File: src/rtl/psimd_issue_queue.sv
// psimd_issue_queue: issue buffer between the scalar core and the PSIMD top level.
// Buffers SIMD instructions with their rs1 operand in a small FIFO and issues one
// per slot; load/store ops are held on the outputs for MEM_HOLD_CYCLES cycles.
// An empty slot drives NOP_INSTR with issue_valid low.
// Optional macro PSIMD_ISSUE_STATS_EN adds the stat_issued / stat_stall counters.
module psimd_issue_queue #(
  parameter int          DEPTH           = 4,
  parameter int          MEM_HOLD_CYCLES = 2,
  parameter logic [31:0] NOP_INSTR       = 32'h0000_0000
) (
  input  logic                     clk,
  input  logic                     rst,
  input  logic                     core_valid,
  output logic                     core_ready,
  input  logic [31:0]              core_instr,
  input  logic [31:0]              core_rs1,
  input  logic                     flush,
  output logic [31:0]              issue_instr,
  output logic [31:0]              issue_rs1,
  output logic                     issue_valid,
  output logic                     issue_is_mem,
  output logic [$clog2(DEPTH):0]   count
`ifdef PSIMD_ISSUE_STATS_EN
  ,
  output logic [31:0]              stat_issued,
  output logic [31:0]              stat_stall
`endif
);

  localparam int         AW        = $clog2(DEPTH);
  localparam int         CW        = AW + 1;
  localparam bit         HOLD_EN   = (MEM_HOLD_CYCLES > 1);
  localparam logic [3:0] HOLD_INIT = 4'(MEM_HOLD_CYCLES - 1);

  typedef enum logic [1:0] {IDLE, EXEC, MEM_HOLD} state_t;

  logic [31:0]   instr_mem [DEPTH];
  logic [31:0]   rs1_mem   [DEPTH];
  logic [AW-1:0] rd_ptr;
  logic [AW-1:0] wr_ptr;
  state_t        state;
  logic [3:0]    hold_cnt;

  logic          push;
  logic          pop;
  logic          slot_free;
  logic [31:0]   head_instr;
  logic [31:0]   head_rs1;
  logic          head_mem;

  function automatic logic is_mem_op(input logic [31:0] w);
    return (w[6:0] == 7'b0000111) || (w[6:0] == 7'b0100111);
  endfunction

  // Acceptance depends on occupancy only; a same-cycle pop does not open a slot.
  assign core_ready = (count != CW'(DEPTH)) && !rst;
  // A push coinciding with flush is dropped along with the queued entries.
  assign push       = core_valid && core_ready && !flush;
  // The output slot can take a new instruction unless a mem op still has hold cycles left.
  assign slot_free  = (state != MEM_HOLD) || (hold_cnt == 4'd0);
  assign pop        = slot_free && (count != '0) && !flush;
  assign head_instr = instr_mem[rd_ptr];
  assign head_rs1   = rs1_mem[rd_ptr];
  assign head_mem   = is_mem_op(head_instr);

  // FIFO storage: data only, written on accepted pushes.
  always_ff @(posedge clk) begin
    if (push) begin
      instr_mem[wr_ptr] <= core_instr;
      rs1_mem[wr_ptr]   <= core_rs1;
    end
  end

  // Pointers and occupancy; flush empties the queue by snapping rd_ptr to wr_ptr.
  always_ff @(posedge clk) begin
    if (rst) begin
      rd_ptr <= '0;
      wr_ptr <= '0;
      count  <= '0;
    end else if (flush) begin
      rd_ptr <= wr_ptr;
      count  <= '0;
    end else begin
      if (push) wr_ptr <= wr_ptr + AW'(1);
      if (pop)  rd_ptr <= rd_ptr + AW'(1);
      if (push && !pop)      count <= count + CW'(1);
      else if (pop && !push) count <= count - CW'(1);
    end
  end

  // Issue FSM with registered outputs: pop into the output stage, hold mem ops, else NOP.
  always_ff @(posedge clk) begin
    if (rst) begin
      state        <= IDLE;
      hold_cnt     <= 4'd0;
      issue_instr  <= NOP_INSTR;
      issue_rs1    <= 32'd0;
      issue_valid  <= 1'b0;
      issue_is_mem <= 1'b0;
    end else if (pop) begin
      issue_instr  <= head_instr;
      issue_rs1    <= head_rs1;
      issue_valid  <= 1'b1;
      issue_is_mem <= head_mem;
      if (head_mem && HOLD_EN) begin
        state    <= MEM_HOLD;
        hold_cnt <= HOLD_INIT;
      end else begin
        state    <= EXEC;
        hold_cnt <= 4'd0;
      end
    end else if (slot_free) begin
      state        <= IDLE;
      hold_cnt     <= 4'd0;
      issue_instr  <= NOP_INSTR;
      issue_rs1    <= 32'd0;
      issue_valid  <= 1'b0;
      issue_is_mem <= 1'b0;
    end else begin
      hold_cnt <= hold_cnt - 4'd1;
    end
  end

`ifdef PSIMD_ISSUE_STATS_EN
  // Free-running statistics, cleared only by reset.
  always_ff @(posedge clk) begin
    if (rst) begin
      stat_issued <= 32'd0;
      stat_stall  <= 32'd0;
    end else begin
      if (pop)                       stat_issued <= stat_issued + 32'd1;
      if (core_valid && !core_ready) stat_stall  <= stat_stall + 32'd1;
    end
  end
`endif

endmodule
File: config.mk
export PLATFORM = ihp-sg13g2
export DESIGN_NAME = psimd_issue_queue
export DESIGN_NICKNAME = d
export VERILOG_FILES = /design/src/rtl/psimd_issue_queue.sv
export SDC_FILE = /design/constraint.sdc
export NUM_CORES = 1
export LEC_CHECK = 0
export ABC_AREA = 1
export ABC_CLOCK_PERIOD_IN_PS = 1050
export BUFFER_PORTS_ARGS = -buffer_cell sg13g2_buf_2
export CORE_MARGIN = 20
export CORE_UTILIZATION = 54
export CTS_BUF_LIST = sg13g2_buf_8
export DETAILED_ROUTE_END_ITERATION = 10
export GPL_ROUTABILITY_DRIVEN = 0
export GPL_TIMING_DRIVEN = 1
export PLACE_DENSITY = 0.77
export REMOVE_ABC_BUFFERS = 1
export SYNTH_ARGS = -nofsm -noshare
export SYNTH_HDL_FRONTEND = slang
export SYNTH_SLANG_ARGS = --single-unit
File: constraint.sdc
create_clock -name clk -period 1.05 [get_ports clk]
set_input_delay 0.105 -clock clk [delete_from_list [all_inputs] [get_ports clk]]
set_output_delay 0.105 -clock clk [all_outputs]
set_load 0.01 [all_outputs]
File: ihp-sg13g2_excerpts/config.mk
# From ihp-sg13g2/config.mk (excerpt)
# The design's config.mk overrides what is set with ?=.
export DONT_USE_CELLS += \
sg13g2_lgcp_1 \
sg13g2_sighold \
sg13g2_slgcp_1 \
sg13g2_dfrbp_2
export MIN_ROUTING_LAYER    ?= Metal2
export MAX_ROUTING_LAYER    ?= Metal5
File: ihp-sg13g2_excerpts/tech.lef
# From ihp-sg13g2/lef/sg13g2_tech.lef (excerpt)
LAYER Metal2
  TYPE ROUTING ;
  DIRECTION VERTICAL ;
  PITCH 0.48 ;
  WIDTH 0.20 ;
END Metal2
LAYER Metal3
  TYPE ROUTING ;
  DIRECTION HORIZONTAL ;
  PITCH 0.42 ;
  WIDTH 0.20 ;
END Metal3
LAYER Metal4
  TYPE ROUTING ;
  DIRECTION VERTICAL ;
  PITCH 0.48 ;
  WIDTH 0.20 ;
END Metal4
LAYER Metal5
  TYPE ROUTING ;
  DIRECTION HORIZONTAL ;
  PITCH 0.42 ;
  WIDTH 0.20 ;
END Metal5
# From ihp-sg13g2/lef/sg13g2_stdcell.lef (excerpt)
SITE CoreSite
  CLASS CORE ;
  SIZE 0.48 BY 3.78 ;
END CoreSite
File: ihp-sg13g2_excerpts/setRC.tcl
# From ihp-sg13g2/setRC.tcl (excerpt)
# Resistance in kohm and capacitance in pF, per um of wire. Final timing uses extracted values instead.
set_layer_rc -layer Metal2 -resistance 2.53519E-03 -capacitance 1.69121E-04
set_layer_rc -layer Metal3 -resistance 1.54329E-03 -capacitance 1.82832E-04
set_layer_rc -layer Metal4 -resistance 6.31424E-04 -capacitance 1.66454E-04
set_layer_rc -layer Metal5 -resistance 6.84051E-04 -capacitance 8.57431E-05
set_wire_rc -signal -resistance 2.07259E-03 -capacitance 1.73072E-04
set_wire_rc -clock -resistance 2.48603E-03 -capacitance 1.44812E-04
File: ihp-sg13g2_excerpts/cells.lib
/* An excerpt, not the whole library; the values are those that the flow read. It holds, for a
   selection of cell families, the type with the most total area after synthesis. Some cells of the
   worst setup path after layout are included. Some of that path's arcs have their delay table, with
   only the index points near the path's slews and loads. Where several tables fit an arc's edges,
   the slowest sets its delay; tables that set no delay on this path are left out. Further tables
   are examples, with their first few index points only. Other cells, attributes and tables are
   omitted. */
/* ihp-sg13g2/lib/sg13g2_stdcell_typ_1p20V_25C.lib */
library (sg13g2_stdcell_typ_1p20V_25C) {
  delay_model : table_lookup;
  capacitive_load_unit (1,pf);
  leakage_power_unit : "1pW";
  time_unit : "1ns";
  voltage_unit : "1V";
  input_threshold_pct_fall : 50;
  input_threshold_pct_rise : 50;
  nom_temperature : 25;
  nom_voltage : 1.2;
  output_threshold_pct_fall : 50;
  output_threshold_pct_rise : 50;
  slew_lower_threshold_pct_fall : 20;
  slew_lower_threshold_pct_rise : 20;
  slew_upper_threshold_pct_fall : 80;
  slew_upper_threshold_pct_rise : 80;
  operating_conditions (sg13g2_stdcell_typ_1p20V_25C) {
    process : 1;
    temperature : 25;
    voltage : 1.2;
  }
  lu_table_template (TIMING_DELAY_7x7ds1) {
    variable_1 : input_net_transition;
    variable_2 : total_output_net_capacitance;
  }
  power_lut_template (passive_POWER_7x1ds1) {
    variable_1 : input_transition_time;
  }
  cell (sg13g2_a21o_1) {
    area : 12.7008;
    pin (X) {
      direction : "output";
      function : "((A1*A2)+B1)";
      timing () {
        related_pin : "A1";
        timing_sense : positive_unate;
        timing_type : combinational;
        when : "!B1";
        cell_fall (TIMING_DELAY_7x7ds1) {
          index_1 ("0.0186, 0.0966");
          index_2 ("0.001, 0.0234");
          values ( \
            "0.0920313, 0.15567", \
            "0.121914, 0.18623" \
          );
        }
      }
    }
    pin (A1) {
      direction : "input";
      capacitance : 0.00271758;
    }
    pin (A2) {
      direction : "input";
      capacitance : 0.00280734;
    }
    pin (B1) {
      direction : "input";
      capacitance : 0.00263163;
    }
  }
  cell (sg13g2_a21oi_1) {
    area : 9.072;
    cell_leakage_power : 114.477;
    pin (Y) {
      direction : "output";
      function : "!((A1*A2)+B1)";
    }
    pin (A1) {
      direction : "input";
      capacitance : 0.00301392;
    }
    pin (A2) {
      direction : "input";
      capacitance : 0.00304949;
    }
    pin (B1) {
      direction : "input";
      capacitance : 0.00287829;
    }
  }
  cell (sg13g2_buf_8) {
    area : 23.5872;
    pin (X) {
      direction : "output";
      function : "A";
      timing () {
        related_pin : "A";
        timing_sense : positive_unate;
        timing_type : combinational;
        cell_fall (TIMING_DELAY_7x7ds1) {
          index_1 ("0.0186, 0.0966, 0.174");
          index_2 ("0.001, 0.1872, 0.312");
          values ( \
            "0.0630408, 0.128584, 0.164302", \
            "0.100198, 0.166951, 0.202729", \
            "0.124937, 0.193854, 0.229647" \
          );
        }
      }
    }
    pin (A) {
      direction : "input";
      capacitance : 0.00856578;
    }
  }
  cell (sg13g2_dfrbpq_1) {
    area : 48.9888;
    cell_leakage_power : 510.516;
    pin (Q) {
      direction : "output";
      function : "IQ";
    }
    pin (CLK) {
      direction : "input";
      capacitance : 0.00276968;
      internal_power () {
        rise_power (passive_POWER_7x1ds1) {
          index_1 ("0.0186, 0.0966, 0.174");
          values ( \
            "0.0110468, 0.0106605, 0.0106869" \
          );
        }
      }
    }
    pin (D) {
      direction : "input";
      capacitance : 0.00141962;
    }
    pin (RESET_B) {
      direction : "input";
      capacitance : 0.00508666;
    }
    ff (IQ,IQN) {
      clear : "RESET_B'";
      clocked_on : "CLK";
      next_state : "D";
    }
  }
  cell (sg13g2_dfrbpq_2) {
    area : 50.8032;
    pin (Q) {
      direction : "output";
      function : "IQ";
      timing () {
        related_pin : "CLK";
        timing_sense : non_unate;
        timing_type : rising_edge;
        cell_fall (TIMING_DELAY_7x7ds1) {
          index_1 ("0.0186, 0.0966, 0.174");
          index_2 ("0.001, 0.0468");
          values ( \
            "0.166796, 0.229169", \
            "0.204373, 0.266674", \
            "0.229688, 0.291984" \
          );
        }
      }
    }
    pin (CLK) {
      direction : "input";
      capacitance : 0.00277906;
    }
    pin (D) {
      direction : "input";
      capacitance : 0.00142328;
    }
    pin (RESET_B) {
      direction : "input";
      capacitance : 0.00513072;
    }
    ff (IQ,IQN) {
      clear : "RESET_B'";
      clocked_on : "CLK";
      next_state : "D";
    }
  }
  cell (sg13g2_inv_1) {
    area : 5.4432;
    cell_leakage_power : 63.0032;
    pin (Y) {
      direction : "output";
      function : "!(A)";
    }
    pin (A) {
      direction : "input";
      capacitance : 0.00286745;
    }
  }
  cell (sg13g2_nand2_1) {
    area : 7.2576;
    cell_leakage_power : 81.2456;
    pin (Y) {
      direction : "output";
      function : "!(A*B)";
    }
    pin (A) {
      direction : "input";
      capacitance : 0.00288593;
    }
    pin (B) {
      direction : "input";
      capacitance : 0.00297812;
    }
  }
  cell (sg13g2_nand3_1) {
    area : 9.072;
    pin (Y) {
      direction : "output";
      function : "!(A*B*C)";
      timing () {
        related_pin : "B";
        timing_sense : negative_unate;
        timing_type : combinational;
        cell_fall (TIMING_DELAY_7x7ds1) {
          index_1 ("0.0186, 0.0966");
          index_2 ("0.001, 0.0234");
          values ( \
            "0.0533148, 0.188643", \
            "0.0793009, 0.223065" \
          );
        }
      }
    }
    pin (A) {
      direction : "input";
      capacitance : 0.00287977;
    }
    pin (B) {
      direction : "input";
      capacitance : 0.00300949;
    }
    pin (C) {
      direction : "input";
      capacitance : 0.00297917;
    }
  }
  cell (sg13g2_nor2_2) {
    area : 10.8864;
    pin (Y) {
      direction : "output";
      function : "!(A+B)";
      timing () {
        related_pin : "B";
        timing_sense : negative_unate;
        timing_type : combinational;
        cell_rise (TIMING_DELAY_7x7ds1) {
          index_1 ("0.0186, 0.0966");
          index_2 ("0.001, 0.0234");
          values ( \
            "0.0310609, 0.0993172", \
            "0.0515849, 0.133242" \
          );
        }
      }
    }
    pin (A) {
      direction : "input";
      capacitance : 0.00580332;
    }
    pin (B) {
      direction : "input";
      capacitance : 0.00560432;
    }
  }
  cell (sg13g2_o21ai_1) {
    area : 9.072;
    cell_leakage_power : 126.64;
    pin (Y) {
      direction : "output";
      function : "!((A1+A2)*B1)";
      timing () {
        related_pin : "A1";
        timing_sense : negative_unate;
        timing_type : combinational;
        cell_rise (TIMING_DELAY_7x7ds1) {
          index_1 ("0.0186, 0.0966");
          index_2 ("0.001, 0.0234, 0.039");
          values ( \
            "0.0668415, 0.223627, 0.330984", \
            "0.0953483, 0.256032, 0.363672" \
          );
        }
      }
    }
    pin (A1) {
      direction : "input";
      capacitance : 0.00337155;
    }
    pin (A2) {
      direction : "input";
      capacitance : 0.0033406;
    }
    pin (B1) {
      direction : "input";
      capacitance : 0.00320963;
    }
  }
}
[Cells and area after synthesis, for the excerpt's cell types]
Cells by type
  dfrbpq_1: count 336, total area 16460.2 sq um
  o21ai_1: count 401, total area 3637.9 sq um
  nand2_1: count 390, total area 2830.5 sq um
  a21oi_1: count 131, total area 1188.4 sq um
  inv_1: count 190, total area 1034.2 sq um
  nand3_1: count 11, total area 99.8 sq um
  buf_8: count 4, total area 94.3 sq um
  nor2_2: count 4, total area 43.5 sq um
  a21o_1: count 3, total area 38.1 sq um
  other types (15): count 180, total area 1998.1 sq um
  total: count 1650, total area 27425.1 sq um

[Slew, load and delay along the final worst setup path]
With extracted wires. A load is pins plus wire; the timer also models wire resistance, so a delay can differ from the table's value at that load.
Start of the path
  path type: reg2reg
  launch clock arrival: 0.2937 ns
Arcs
  dfrbpq_2: arc CLK to Q, transitions rise to fall, wire delay to the input 0.0000 ns, input transition 0.0416 ns, fanout 3, output load 0.0386 pF, cell delay 0.2288 ns, output arrival 0.5225 ns
  buf_8: arc A to X, transitions fall to fall, wire delay to the input 0.0005 ns, input transition 0.0717 ns, fanout 3, output load 0.0327 pF, cell delay 0.0994 ns, output arrival 0.6224 ns
  buf_8: arc A to X, transitions fall to fall, wire delay to the input 0.0008 ns, input transition 0.0287 ns, fanout 4, output load 0.0165 pF, cell delay 0.0733 ns, output arrival 0.6965 ns
  a21o_1: arc A1 to X, transitions fall to fall, wire delay to the input 0.0001 ns, input transition 0.0219 ns, fanout 1, output load 0.0081 pF, cell delay 0.1135 ns, output arrival 0.8101 ns
  o21ai_1: arc A1 to Y, transitions fall to rise, wire delay to the input 0.0001 ns, input transition 0.0413 ns, fanout 2, output load 0.0143 pF, cell delay 0.1690 ns, output arrival 0.9792 ns
  nand2_1: arc B to Y, transitions rise to fall, wire delay to the input 0.0002 ns, input transition 0.1705 ns, fanout 1, output load 0.0071 pF, cell delay 0.1064 ns, output arrival 1.0858 ns
  nor2_2: arc B to Y, transitions fall to rise, wire delay to the input 0.0001 ns, input transition 0.0770 ns, fanout 2, output load 0.0100 pF, cell delay 0.0780 ns, output arrival 1.1638 ns
  nand3_1: arc B to Y, transitions rise to fall, wire delay to the input 0.0001 ns, input transition 0.0658 ns, fanout 2, output load 0.0174 pF, cell delay 0.1717 ns, output arrival 1.3356 ns
  nand2_1: arc B to Y, transitions fall to rise, wire delay to the input 0.0002 ns, input transition 0.1755 ns, fanout 1, output load 0.0090 pF, cell delay 0.1025 ns, output arrival 1.4384 ns
End of the path
  arrival: 1.4385 ns
  required time: 1.2105 ns
  setup slack: -0.2280 ns

==> impl_results.md <==
* Pins over their fanout limit at 0
* Least setup slack across all paths after layout at -228 ps
* Latest clock arrival within the worst-skew pair at 300 ps
* Number of nets with antenna violations after routing at 0
* #FFs+latches synth at 336
* Violated checks: negative setup slack
* Clock network fraction of design power at 0.249
* Endpoint of the worst-slack reg-to-reg timing path: issue_is_mem
* First-pass GRT wire length at 88,400 um
* Proportion of layout cells with a drive suffix above 1 at 0.241
* Final critical delay including setup and external delays at 1280 ps
* Setup-violating endpoint count in the final report at 325
* Slew HR at 0.927
* Antenna violations before repair at 0
* Outcome: finished, violations left
* Internal power component at 24.0 mW
* Max-cap violation count at 0
* CP Class: reg2reg
* Unique cell type count in the Yosys netlist at 24
* Worst hold endpoint: instr_mem[3][23]
* Via count of the first global-routing pass at 13,200
* Port bufs at 137
* Final hold violations at 0
* Final max-slew violation count at 0
* Clock slew seen by the registers of the worst setup and hold paths at 40 ps
* Tcrit/Tclk final at 1.22
* CP max FO at 4
* Post-layout power at 29.1 mW
* Detailed-routing iteration count for the pre-antenna-repair pass at 4
* Cell Area, Placed at 33,000 um^2
* Overall track demand over capacity in global routing at 0.104
* Final Cell Area at 38,500 um^2
* Area of the core at 49,400 um^2
* Routed via count divided by cell count at 5.71
* Clock Sink Count at 336
* Logic gate share of total power at 0.088
* TritonCTS Buffers at 51
* Count of cells along the worst register-to-register path at 8
* Sequential cell area at 16,500 um^2
* Final wirelength at 61,500 um
* Maximum level of the CTS H-tree at 3
* Number of top-level pins at 138
* RSZ-0062 raised after global routing: true
* Hold path startpoint: core_instr[23]
* Endpoint type of the worst setup path: flip-flop
* Worst-case vdd ir drop at 26,200 uV
* Worst-case register-to-register setup slack at -230 ps
* Width of the die at 265 um
* CTS Hold Buffers Added at 0
* Most frequent standard cell in the layout excluding fill and tap cells: o21ai_1
* Largest clock skew in the final design at 14.2 ps
* Layout-stage area growth over the synthesis result at 40.2%
* Detail-routed net length per standard cell at 26.0 um
* Number of cells after detailed placement at 2,261
* Startpoint type of the worst setup path: flip-flop
* Post-Syn Instances at 1,650
* Aggregate global routing overflow at 0
* Sw Pwr at 5.16 mW
* CTS tree: built
* Power density over cell area at 757 nW/um^2
* Worst hold path cell count at 3
* Total of warnings raised by yosys at 1
* Starting Density at 0.556
* Initial DRC count at 903
* Pin count of the biggest net entering global routing at 9
* Syn Std Cell Area at 27,400 um^2
* Post-Synthesis Mean Instance Area at 16.6 um^2
* Post-Layout Cell Count at 2,362
* Number of tap cells inserted at 0
* Die Y-Extent at 265 um
* Worst min-delay path class: in2reg
* Fill cell total of the finished layout at 1,815
* Total via count in the routed design at 13,500
* Share of the yosys chip area belonging to registers at 0.600
* Number of inserted diodes at 0
* Number of standard-cell rows in the floorplan at 58
* Post-route DRC at 0
* Slew of the pin with the lowest slew margin at 183 ps
* Detailed placer's ending HPWL at 39,800 um
* Clock Tree Buf Depth at 3
* Crit path arrival time at 1440 ps
* Die footprint at 70,400 um^2
* Seq pwr share at 0.663
* Multi-input combinational cell area at 9000 um^2
* Critical path required time at 1210 ps
* Highest Clock Rate at 782 MHz
* Final net count at 2,426
* Root cell of the clock tree: buf_8
* Worst slack on hold paths at 54.8 ps
* Leading cell types in the layout, fill and taps excluded: o21ai_1 (401), tiehi (336), dfrbpq_1 (329)
* Switching part of the total at 0.177
* Leakage component of the power at 1040 nW
power groups by stage:
stage | sequential, mW | combinational (mW) | clock [mW]
after floorplan | 19.3 | 1.23 | 0
after global placement | 19.4 | 1.90 | 0
after detailed placement | 19.4 | 1.98 | 0
after CTS | 19.3 | 2.24 | 7.20
after global routing | 19.4 | 2.82 | 7.70
final | 19.3 | 2.57 | 7.24
metrics by stage:
stage / utilization / TNS [ps] / setup WS (ps)
final: 0.779 / -27130 / -228
after global routing: 0.779 / -46420 / -262
after CTS: 0.750 / -13080 / -100
after detailed placement: 0.668 / -31830 / -176
after global placement: 0.668 / -24920 / -141
after floorplan: - / -574700 / -2700
critical path, cell delays in order, from the launching register on:
cell	delay [ps]
dfrbpq_2	230
buf_8	100
buf_8	70
a21o_1	110
o21ai_1	170
nand2_1	110
nor2_2	80
nand3_1	170
nand2_1	100
per-layer routing:
layer | GRT usage | wire [um] | vias up
Metal5 | 0 | 0 | -
Metal4 | 0.00413 | 3270 | 0
Metal3 | 0.156 | 24800 | 513
Metal2 | 0.267 | 33400 | 6213
Metal1 | - | - | 6771
worst max path at each step:
stage	cells after the start	slack, ps	startpoint	endpoint
after global placement	11	-140	flush	rs1_mem[1][24]
after floorplan	5	-2700	flip-flop	issue_instr[12]
after detailed placement	9	-180	count[2]	instr_mem[1][8]
final	8	-230	flip-flop	issue_is_mem
after global routing	8	-260	flip-flop	issue_is_mem
after CTS	9	-100	count[2]	instr_mem[2][25]
timing repair:
| action | 4_1_cts | 5_1_grt |
|---|---|---|
| cloned | 0 | 0 |
| pin swaps | 22 | 37 |
| endpoints found under the setup margin | 325 | 336 |
| resized for setup | 256 | 167 |
| setup buffers | 25 | 35 |
cell families after synthesis:
kind of cell,count (synthesis),share of synthesized area
other,1,0.000265
xor gates and xnor gates,1,0.000529
and+or+nand+nor,433,0.117
DFF,336,0.600
buffers and inverters,308,0.0899
AOI/OAI and AO/OA,571,0.192
final cells by class:
class	instances	area share
Tie cell	336	0.0634
Sequential cell	336	0.428
Multi-Input combinational cell	1005	0.234
Timing Repair Buffer	434	0.211
Inverter	194	0.0284
Clock buffer	57	0.0350
synth_stat cells, drive strengths merged:
cell    count  area [um^2]
o21ai     401         3640
nand2     393         2860
dfrbpq    336        16500
inv       194         1060
a21oi     131         1190
buf       114         1400
a22oi      36          391
nor2       14          116
nand3      11         99.8
nor2b       5         45.4
nor3        5         45.4
a21o        3         38.1
nand2b      3         32.7
and2        1         9.07
nand4       1         10.9
tiehi       1         7.26
xnor2       1         14.5
flip-flops by register name, summed over array words and instances (netlist names), named ones only:
signal	cells
count	3
hold_cnt	4
instr_mem	128
issue_instr	32
issue_is_mem	1
issue_rs1	32
issue_valid	1
rd_ptr	2
rs1_mem	128
state	1
wr_ptr	2
Note: power is estimated with default switching activity, not from simulation.
